===== src/rtl/hough_pkg.sv =====
// Shared types and default dimensions for the Hough peak scanner.
// Scan-state encoding and the per-lane peak record live here.
package hough_pkg;

    localparam int MSB_R     = 11;
    localparam int MSB_PHI   = 7;
    localparam int MSB_CNT   = 15;
    localparam int R_MAX     = 2047;
    localparam int PHI_MAX   = 179;
    localparam int PHI_SPLIT = 90;
    localparam logic [MSB_CNT:0] THRESH = 16'h0020;

    typedef enum logic [1:0] {
        IDLE,
        SCAN,
        DRAIN,
        OUT
    } scan_state_t;

    typedef struct packed {
        logic               found;
        logic [MSB_R:0]     r;
        logic [MSB_PHI:0]   phi;
        logic [MSB_CNT:0]   cnt;
    } peak_t;

endpackage


===== src/rtl/hough_peak_track.sv =====
// Strongest-cell tracker for one lane half.
// Keeps the first cell in scan order among equal counts.
module hough_peak_track
    import hough_pkg::*;
#(
    parameter logic [MSB_CNT:0] THRESH = hough_pkg::THRESH
) (
    input  logic             clk,
    input  logic             reset,
    input  logic             clear,
    input  logic             in_valid,
    input  logic [MSB_R:0]   r,
    input  logic [MSB_PHI:0] phi,
    input  logic [MSB_CNT:0] cnt,
    output peak_t            peak
);

    logic take;

    // strictly greater keeps the earlier cell on ties
    assign take = in_valid && (cnt >= THRESH) &&
                  (!peak.found || (cnt > peak.cnt));

    // peak register: cleared on reset or new scan, loaded on a better cell
    always_ff @(posedge clk) begin
        if (reset || clear) begin
            peak <= '0;
        end else if (take) begin
            peak <= '{found: 1'b1, r: r, phi: phi, cnt: cnt};
        end
    end

endmodule


===== src/rtl/hough_peak_scan.sv =====
// Scans the Hough vote array and reports the strongest left and
// right lane cells through a valid/ready result handshake.
module hough_peak_scan
    import hough_pkg::*;
#(
    parameter int R_MAX     = hough_pkg::R_MAX,
    parameter int PHI_MAX   = hough_pkg::PHI_MAX,
    parameter int PHI_SPLIT = hough_pkg::PHI_SPLIT,
    parameter logic [MSB_CNT:0] THRESH = hough_pkg::THRESH
) (
    input  logic             clk,
    input  logic             reset,
    input  logic             start,
    output logic             busy,
    output logic             rd_en,
    output logic [MSB_R:0]   rd_r,
    output logic [MSB_PHI:0] rd_phi,
    input  logic [MSB_CNT:0] rd_data,
    output logic             out_valid,
    input  logic             out_ready,
    output logic             left_found,
    output logic [MSB_R:0]   left_r,
    output logic [MSB_PHI:0] left_phi,
    output logic [MSB_CNT:0] left_cnt,
    output logic             right_found,
    output logic [MSB_R:0]   right_r,
    output logic [MSB_PHI:0] right_phi,
    output logic [MSB_CNT:0] right_cnt,
    output logic             done
);

    localparam logic [MSB_R:0]   R_LAST   = (MSB_R + 1)'(R_MAX);
    localparam logic [MSB_PHI:0] PHI_LAST = (MSB_PHI + 1)'(PHI_MAX);
    localparam logic [MSB_PHI:0] PHI_HALF = (MSB_PHI + 1)'(PHI_SPLIT);

    scan_state_t      state;
    logic             valid_d;
    logic [MSB_R:0]   r_d;
    logic [MSB_PHI:0] phi_d;
    logic             clear;
    logic             left_in;
    logic             right_in;
    logic             last_addr;
    peak_t            left_pk;
    peak_t            right_pk;

    assign clear     = (state == IDLE) && start;
    assign last_addr = (rd_r == R_LAST) && (rd_phi == PHI_LAST);
    assign left_in   = valid_d && (phi_d < PHI_HALF);
    assign right_in  = valid_d && (phi_d >= PHI_HALF);
    assign done      = out_valid && out_ready;

    // scan sequencer: address counters, read pipeline, handshake
    always_ff @(posedge clk) begin
        if (reset) begin
            state     <= IDLE;
            busy      <= 1'b0;
            rd_en     <= 1'b0;
            rd_r      <= '0;
            rd_phi    <= '0;
            valid_d   <= 1'b0;
            r_d       <= '0;
            phi_d     <= '0;
            out_valid <= 1'b0;
        end else begin
            unique case (state)
                IDLE: begin
                    valid_d <= 1'b0;
                    if (start) begin
                        state  <= SCAN;
                        busy   <= 1'b1;
                        rd_en  <= 1'b1;
                        rd_r   <= '0;
                        rd_phi <= '0;
                    end
                end
                SCAN: begin
                    valid_d <= 1'b1;
                    r_d     <= rd_r;
                    phi_d   <= rd_phi;
                    if (last_addr) begin
                        rd_en <= 1'b0;
                        state <= DRAIN;
                    end else if (rd_phi == PHI_LAST) begin
                        rd_phi <= '0;
                        rd_r   <= rd_r + 1'b1;
                    end else begin
                        rd_phi <= rd_phi + 1'b1;
                    end
                end
                DRAIN: begin
                    valid_d   <= 1'b0;
                    out_valid <= 1'b1;
                    state     <= OUT;
                end
                OUT: begin
                    if (out_ready) begin
                        out_valid <= 1'b0;
                        busy      <= 1'b0;
                        state     <= IDLE;
                    end
                end
                default: state <= IDLE;
            endcase
        end
    end

    hough_peak_track #(.THRESH(THRESH)) u_left (
        .clk      (clk),
        .reset    (reset),
        .clear    (clear),
        .in_valid (left_in),
        .r        (r_d),
        .phi      (phi_d),
        .cnt      (rd_data),
        .peak     (left_pk)
    );

    hough_peak_track #(.THRESH(THRESH)) u_right (
        .clk      (clk),
        .reset    (reset),
        .clear    (clear),
        .in_valid (right_in),
        .r        (r_d),
        .phi      (phi_d),
        .cnt      (rd_data),
        .peak     (right_pk)
    );

    assign left_found  = left_pk.found;
    assign left_r      = left_pk.r;
    assign left_phi    = left_pk.phi;
    assign left_cnt    = left_pk.cnt;
    assign right_found = right_pk.found;
    assign right_r     = right_pk.r;
    assign right_phi   = right_pk.phi;
    assign right_cnt   = right_pk.cnt;

endmodule


===== config.mk =====
export PLATFORM = ihp-sg13g2
export DESIGN_NAME = hough_peak_scan
export DESIGN_NICKNAME = d
export VERILOG_FILES = /design/src/rtl/hough_pkg.sv /design/src/rtl/hough_peak_track.sv /design/src/rtl/hough_peak_scan.sv
export SDC_FILE = /design/constraint.sdc
export NUM_CORES = 1
export LEC_CHECK = 0
export ABC_AREA = 1
export BUFFER_PORTS_ARGS = -buffer_cell sg13g2_buf_2
export CAP_MARGIN = 20
export CORE_MARGIN = 35
export CORE_UTILIZATION = 45
export CTS_CLUSTER_DIAMETER = 200
export DETAILED_ROUTE_END_ITERATION = 16
export PLACE_DENSITY = 0.65
export SLEW_MARGIN = 15
export SYNTH_ARGS = -nofsm -noshare
export SYNTH_HDL_FRONTEND = slang
export SYNTH_SLANG_ARGS = --single-unit

===== constraint.sdc =====
create_clock -name clk -period 2.45 [get_ports clk]
set_input_delay 0.1225 -clock clk [delete_from_list [all_inputs] [get_ports clk]]
set_output_delay 0.1225 -clock clk [all_outputs]
set_load 0.005 [all_outputs]

==> impl_metrics.toml, run 1 <==
[status]
violations = "fanout limit"
status = "complete, but fails checks"

[floorplan]
start_util = 0.465
die_y_um = 234
core_area_um2 = 25900
io_pins = 118
well_tap_count = 0
num_rows = 42
die_area_um2 = 54600
fp.dieW_um = 234

[clocking]
cts.path.max_buffers = 3
cts_tree = "done"
clk_latency_ns = 0.37
cts_buffers = 49
ctsHtreeMaxLevel = 5
cts_root_buf = "buf_8"
clk_pin_slew_ns = 0.02
cts_sinks = 120
post-cts-setup-buffers = 0

[global_routing]
antenna_found_initial = 0
grt_pass1_vias = 6361
grt_pass1_wl_um = 42700
grt-ovfl-total = 0
global_route.usage.total = 0.0671
grt_max_degree = 17

[layout]
fill_cells = 1479
num_antenna_cells = 0
layout-drive-gt1-share = 0.178
seq_area_um2 = 5880
area_delta_synth_final_pct = 28.9
nets = 1198
multi_input_area_um2 = 5100

[timing]
rsz0062_at_grt = "no"
finalMaxSlewViolations = 0
finalSetupViolations = 0
max_freq_mhz = 518
relSlewSlack = 0.855
hold_viol_final = 0
worstMarginPinSlew_ns = 0.364
drv_fanout = 1
min_period_ns = 1.93
setup_ws_ns = 0.521
fin_crit_sh = 0.787
fin_tns_setup_ns = 0
timing.clock.skew_ns = 0.0105

[drt]
routed_wl_um = 27500
vias = 6145
route.detailed.drc = 0
drtIter0Drc = 250
wl_per_cell_um = 23.2
viasPerCell = 5.19
ant_nets = 0
dr.pass1.iters = 4

[placement]
dp_slack_ns = 0.477
dp_hpwl_um = 21900
place.gp.congestion = 0.510
portBuffers = 117

[synthesis]
yosys_most_used_dff = "dfrbpq_1"
syn_inst = 872
ys_seq_area_frac = 0.488
synthTopCellsByArea = "dfrbpq_1 (49%), nor2_1 (11%), nand2_1 (9.0%), nand3_1 (4.2%), inv_1 (4.0%)"
syn_area_um2 = 12000
synth_top_area_frac = 0.488
syn_area_per_cell_um2 = 13.8
ys.warnings.count = 1
ys_types = 29
ys_ff_latch = 120
synth_top_area_cell = "dfrbpq_1"

[critical_path]
path_max_fanout = 8
crit_family = "simple AND/OR/NAND/NOR gates"
worstPathCellList = "nor2_1, nor3_1, nand2_1, nor3_1, and2_1, nand2_1, nand2_1, nand2_1, nand2_1, nand2_1, inv_4, buf_1, buf_1, nor2_1, nor2_1"
cp_data_arrival_time_ns = 2.18
required_ns = 2.70
cp_slowest_stage_delay_ns = 0.21
worstSetupPathType = "flop to flop"
cp-end-kind = "flop"
cp_slowest_cell = "dfrbpq_1"
critical_path.startpoint_type = "flop"
crit_top_cell = "nand2_1"
crit_buf_inv = 3

[worst_hold_path]
hold_path_class = "primary input to flop"

[power]
ir_worst_vdd_mv = 7.56
powerDensity_nw_per_um2 = 418
p_leak_nw = 718

[flow_run]
maxCapViolations = 0
==> tightest hold or removal path, delay by kind of cell <==
kind,cells,cell delay [ns]
buffers and inverters,1,0.05
and+or+nand+nor,2,0.14
==> logic make-up after synthesis <==
kind of cell	share of synthesized area
compound gates	0.0691
other cells	0.000602
xor+xnor	0.00843
flops	0.488
simple gates	0.346
buf+inv	0.0878
==> report_power, final <==
group	internal, mW	total [mW]	switching, mW
sequential	2.88	2.97	0.0854
clock	1.94	2.71	0.772
combinational	0.290	0.813	0.523
total	5.12	6.50	1.38
==> per-layer routing <==
layer   wire (µm)  GRT usage
Metal3      13100      0.117
Metal5         24          0
Metal4        355          0
Metal2      14000      0.155
==> layout by cell type, fill, tap and decap left out, types with 4 or more instances in the layout <==
cell,count
inv_1,97
o21ai_1,33
nand2_2,13
nor3_1,18
buf_8,33
nor2_1,188
nor4_1,4
buf_2,119
nor3_2,8
nand4_1,39
nor2b_1,10
nand2b_1,7
buf_16,16
nor2_2,9
nand3_1,56
inv_2,9
dfrbpq_1,120
xor2_1,4
nand2_1,150
tiehi,120
buf_1,63
a21oi_1,52
==> final cells by class <==
type | instances | area share
flip-flops and latches | 120 | 0.379
inverters | 100 | 0.0368
tie cells | 120 | 0.0561
clock inverters | 8 | 0.00280
multi-input cells | 604 | 0.329
clock buffers | 49 | 0.0969
repair buffers | 183 | 0.100
==> per-stage QoR <==
stage                     utilization  area [µm²]  hold WS (ns)  power, mW  cells
after floorplan                     -       12900         0.268       3.54    991
after global routing            0.599       15500        0.0220       6.77   1184
final                           0.599       15500        0.0228       6.50   1184
after CTS                       0.599       15500       0.00500       6.54   1184
after detailed placement        0.539       14000         0.296       3.81   1126
after global placement          0.539       14000         0.297       3.80   1126
==> path summary, 6_finish.rpt <==
check                  start               to  slack, ns  cells past startpoint
min reg2reg          valid_d          valid_d       0.30                      2
min                    start         state[0]       0.02                      3
max          u_left.peak[14]  u_left.peak[30]       0.52                     15
max reg2reg  u_left.peak[14]  u_left.peak[30]       0.52                     15
==> Yosys cell counts (all sizes together), types with 2 or more instances <==
| library cell | count |
|---|---|
| nand4 | 39 |
| buf | 47 |
| nand2b | 7 |
| nor2 | 197 |
| dfrbpq | 120 |
| nand3 | 56 |
| inv | 100 |
| nor3 | 26 |
| o21ai | 33 |
| nor2b | 10 |
| a21oi | 54 |
| nor4 | 4 |
| a22oi | 3 |
| and2 | 2 |
| nand2 | 163 |
| xor2 | 4 |
| xnor2 | 3 |
==> sequential cells by signal (all words and copies together) (netlist names) <==
register,cells
state,2
rd_en,1
rd_r,12
u_right.peak,37
phi_d,8
out_valid,1
busy,1
u_left.peak,37
rd_phi,8
r_d,12
valid_d,1
==> what timing repair did <==
| action | CTS | global route |
|---|---|---|
| hold buffers | 1 | 0 |
| gates resized for setup | 0 | 0 |
| hold endpoints to repair | 4 | 0 |
| setup endpoints to repair | 0 | 0 |
No activity file was read; power rests on OpenSTA's default activity.
==> inputs of run 2 (changes only) <==
Settings changed: ABC_AREA 1 to 0.
Clock period 2.45 ns to 1.8 ns, I/O delays scaled along.
==> impl_metrics.toml, run 2 <==
[flow_run]
maxCapViolations = 0

[drt]
routed_wl_um = 26700
route.detailed.drc = 0
wl_per_cell_um = 25.5
drtIter0Drc = 152
ant_nets = 0
vias = 5565
viasPerCell = 5.33
dr.pass1.iters = 4

[synthesis]
yosysMostFrequentCell = "dfrbpq_1"
synth_top_area_cell = "dfrbpq_1"
yosys.area_share.simple = 0.238
syn_inst = 716
synth-compound-area-share = 0.0841
ys_seq_area_frac = 0.484
yosys_most_used_dff = "dfrbpq_1"
synthTopCellsByArea = "dfrbpq_1 (48%), mux2_1 (10%), and2_1 (7.4%), a21oi_1 (4.3%), nand2_1 (3.5%)"
ys_ff_latch = 120
yosys.area_share.xor_xnor = 0.0263
ys_types = 36
synth_mux_area_frac = 0.103
synth_comb_area_leader = "simple AND/OR/NAND/NOR gates"
synth_common_cells = "dfrbpq_1 (120), and2_1 (99), mux2_1 (69)"
ys.warnings.count = 1
syn_area_um2 = 12100
synth_top_area_frac = 0.484
syn_area_per_cell_um2 = 17.0

[global_routing]
metal2_usage = 0.151
global_route.usage.total = 0.0646
antenna_found_initial = 0
grt_util_metal3 = 0.111
grt_max_degree = 17
grt_pass1_wl_um = 41000
grt_busiest_layer = "Metal2"
grt_pass1_vias = 5991
grt-ovfl-total = 0
metal4_usage = 0

[timing]
timing.clock.skew_ns = 0.00718
relSlewSlack = 0.802
fin_crit_sh = 0.941
finalSetupViolations = 0
setup_ws_ns = 0.107
worstMarginPinSlew_ns = 0.495
max_freq_mhz = 591
fin_tns_setup_ns = 0
drv_fanout = 1
finalMaxSlewViolations = 0
min_period_ns = 1.69
rsz0062_at_grt = "no"
hold_viol_final = 0

[floorplan]
start_util = 0.466
fp.dieW_um = 234
die_area_um2 = 54900
core_area_um2 = 26100
num_rows = 42
well_tap_count = 0
io_pins = 118
die_y_um = 234

[power]
p_leak_nw = 728
powerDensity_nw_per_um2 = 485
ir_worst_vdd_mv = 11.2

[layout]
nets = 1058
final_cell_mix = "buf_2 (125), dfrbpq_1 (120), tiehi (120)"
final_cell_area_um2 = 15800
multi_input_area_um2 = 5510
final_common_cell = "buf_2"
num_antenna_cells = 0
layout-drive-gt1-share = 0.185
top_regs = "u_left.peak x37, u_right.peak x37"
seq_area_um2 = 5880
fill_cells = 1448
finalNonFillerCells = 1044
area_delta_synth_final_pct = 29.8

[worst_hold_path]
hold_path_class = "primary input to flop"

[critical_path]
reg2reg_slack_ns = 0.11
cp_data_arrival_time_ns = 1.94
cp-end-kind = "flop"
critical_path.startpoint_type = "flop"
required_ns = 2.05
worstSetupPathType = "flop to flop"
path_max_fanout = 8

[clocking]
cts_buffers = 49
cts_root_buf = "buf_8"
clk_pin_slew_ns = 0.03
cts.path.max_buffers = 3
ctsHtreeMaxLevel = 5
cts_tree = "done"
clk_latency_ns = 0.37
cts_sinks = 120

[placement]
dp.cells = 984
dp_hpwl_um = 21200
portBuffers = 117
place.gp.congestion = 0.520
dpl-instance-area_um2 = 14100
dp_slack_ns = 0.0494

[status]
violations = "fanout limit"
status = "complete, but fails checks"
-- run 2: timing repair --
item	4_1_cts	5_1_grt
setup endpoints to repair	0	58
resized for setup	0	2
hold buffers	3	0
endpoints found under the hold margin	4	0
setup buffers	0	0
-- run 2: worst max-delay path: stages (launching register included) --
cell	delay, ns
dfrbpq_1	0.24
xnor2_1	0.11
nand4_1	0.27
nor4_1	0.23
or4_2	0.16
a21o_2	0.08
o21ai_1	0.10
buf_8	0.12
buf_2	0.11
mux2_1	0.15
-- run 2: cell families (layout without fill, tap and decap cells) --
| logic type | Yosys count | count (layout) |
|---|---|---|
| multiplexers | 69 | 69 |
| other | 1 | 120 |
| XOR/XNOR | 22 | 22 |
| AO/OA/AOI/OAI | 106 | 106 |
| AND/OR/NAND/NOR | 324 | 324 |
| flip-flops | 120 | 120 |
| buffers and inverters | 74 | 283 |
-- run 2: layout make-up --
class / instances / area share
tie: 120 / 0.0552
timing repair buffer: 200 / 0.115
multi-input combinational: 521 / 0.349
inverter: 26 / 0.00898
sequential: 120 / 0.373
clock buffer: 49 / 0.0954
clock inverter: 8 / 0.00276
-- run 2: worst paths after layout --
path               startpoint               end  depth (start not counted)
max          u_right.peak[13]  u_right.peak[11]                          9
min                rd_data[0]   u_right.peak[0]                          3
max reg2reg  u_right.peak[13]  u_right.peak[11]                          9
min reg2reg   u_left.peak[23]   u_left.peak[23]                          2
-- run 2: metal layers --
metal,up-vias,share of wire,wire (µm)
Metal5,-,0,0
Metal1,3033,-,-
Metal3,28,0.48,12700
Metal4,0,0.0054,144
Metal2,2504,0.52,13800
-- run 2: per-stage QoR --
stage	power [mW]	util	hold WS (ns)
2_1_floorplan	3.89	-	0.238
3_3_place_gp	3.99	0.543	0.264
3_5_place_dp	3.99	0.543	0.274
4_1_cts	7.68	0.604	0.0242
5_1_grt	7.87	0.605	0.0327
6_report	7.65	0.605	0.0367
-- run 2: power by group --
| part | switching, mW | internal [mW] |
|---|---|---|
| clock network | 1.04 | 2.64 |
| registers | 0.0106 | 3.64 |
| logic | 0.193 | 0.126 |
| total | 1.24 | 6.41 |
==> inputs of run 3 (changes only) <==
Settings changed: GPL_ROUTABILITY_DRIVEN from default to 0, PLACE_DENSITY 0.65 to 0.67.
Clock period 1.8 ns to 1.5 ns, I/O delays scaled along.
==> impl_metrics.toml, run 3 (synthesis results as in run 2) <==
[critical_path]
worstSetupPathType = "flop to flop"
crit_buf_inv = 2
path_max_fanout = 8
crit_family = "compound AO/OA/AOI/OAI gates"
cp_data_arrival_time_ns = 1.88
critical_path.startpoint_type = "flop"
required_ns = 1.75
cp_slowest_stage_delay_ns = 0.27
cp-end-kind = "flop"
worstPathCellList = "nand2b_2, a221oi_1, nor4_1, or4_2, a21o_2, o21ai_1, buf_8, buf_2, mux2_1"
cp_slowest_cell = "or4_2"

[layout]
postLayoutCoreUtil = 0.641
top_regs = "u_left.peak x37, u_right.peak x37"
area_delta_synth_final_pct = 37.6
num_antenna_cells = 0
fill_cells = 1382
nets = 1129
layout-drive-gt1-share = 0.200
final_cell_area_um2 = 16700
multi_input_area_um2 = 5590
finalNonFillerCells = 1115
final_common_cell = "buf_2"
seq_area_um2 = 5880
final_cell_mix = "buf_2 (132), tiehi (120), dfrbpq_1 (118)"

[drt]
ant_nets = 0
vias = 5720
route.detailed.drc = 0
dr.pass1.iters = 4
wl_per_cell_um = 24.7
drtIter0Drc = 241
viasPerCell = 5.13
routed_wl_um = 27500

[floorplan]
start_util = 0.466
fp.dieW_um = 234
die_y_um = 234
io_pins = 118
num_rows = 42
die_area_um2 = 54900
well_tap_count = 0
core_area_um2 = 26100

[timing]
finalSetupViolations = 69
worstMarginPinSlew_ns = 0.269
relSlewSlack = 0.893
fin_crit_sh = 1.09
rsz0062_at_grt = "yes"
min_period_ns = 1.63
drv_fanout = 1
max_freq_mhz = 613
hold_viol_final = 0
setup_ws_ns = -0.130
finalMaxSlewViolations = 0
timing.clock.skew_ns = 0.00940

[clocking]
cts_root_buf = "buf_8"
clk_latency_ns = 0.37
ctsHtreeMaxLevel = 5
cts.path.max_buffers = 3
cts_sinks = 120
cts_tree = "done"
cts_buffers = 49
clk_pin_slew_ns = 0.02

[global_routing]
grt_pass1_vias = 5992
grt-ovfl-total = 0
grt_pass1_wl_um = 41200
grt_max_degree = 17
global_route.usage.total = 0.0659
antenna_found_initial = 0

[status]
status = "complete, but fails checks"
violations = "fanout limit, setup timing"

[power]
ir_worst_vdd_mv = 11.1
p_leak_nw = 687
finalPower_mw = 9.24
powerDensity_nw_per_um2 = 553

[placement]
portBuffers = 117
dp_slack_ns = -0.256
dp_hpwl_um = 21800
dp.cells = 1047
dpl-instance-area_um2 = 14700

[flow_run]
maxCapViolations = 0

[worst_hold_path]
hold_path_class = "primary input to flop"
==> run 3: cell types whose count changed in the layout (fill, tap and decap cells not counted), sizes merged <==
cell,before,now
buf,246,314
dlygate4sd3,3,6
==> run 3: what timing repair did <==
action                                  4_1_cts  5_1_grt
pin swaps                                    11        6
setup buffers                                 4        2
endpoints found under the setup margin       71       87
hold endpoints to repair                      8        1
hold buffers                                  5        1
gates resized for setup                      23        7
==> run 3: final cells by class <==
class	count	area share
flip-flops and latches	120	0.352
multi-input cells	521	0.334
repair buffers	271	0.160
clock buffers	49	0.0900
tie cells	120	0.0521
inverters	26	0.00847
clock inverters	8	0.00261
==> run 3: worst paths after layout <==
| path | cells past startpoint | endpoint | slack [ns] | startpoint |
|---|---|---|---|---|
| hold / removal | 4 | u_left.peak[6] | 0.05 | rd_data[6] |
| hold reg to reg | 2 | u_left.peak[23] | 0.29 | u_left.peak[23] |
| setup / recovery | 9 | u_right.peak[19] | -0.13 | u_right.peak[9] |
| setup reg to reg | 9 | u_right.peak[19] | -0.13 | u_right.peak[9] |
==> run 3: where the power goes <==
group          switching [mW]  internal [mW]  total [mW]
clock network            1.25           3.17        4.42
registers              0.0120           4.37        4.38
logic                   0.244          0.193       0.437
==> run 3: metrics by stage <==
stage / setup TNS, ns / hold slack [ns]
CTS: -5.21 / 0.00366
global route: -12.43 / 0.0556
detailed placement: -12.04 / 0.278
floorplan: 0 / 0.213
global placement: -12.10 / 0.264
finish: -4.49 / 0.0535
==> run 3: per-layer routing <==
layer   share of wire  track usage  routed length, µm  up-vias
Metal1              -            -                  -     3184
Metal2           0.53        0.160              14600     2461
Metal3           0.45        0.109              12500       75
Metal4          0.018            0                497        0
Metal5              0            0                  0        -
==> run 3: worst register-to-register path: stages, from the launching register on <==
cell	delay, ns
dfrbpq_2	0.20
nand2b_2	0.05
a221oi_1	0.20
nor4_1	0.08
or4_2	0.27
a21o_2	0.15
o21ai_1	0.16
buf_8	0.15
buf_2	0.10
mux2_1	0.15
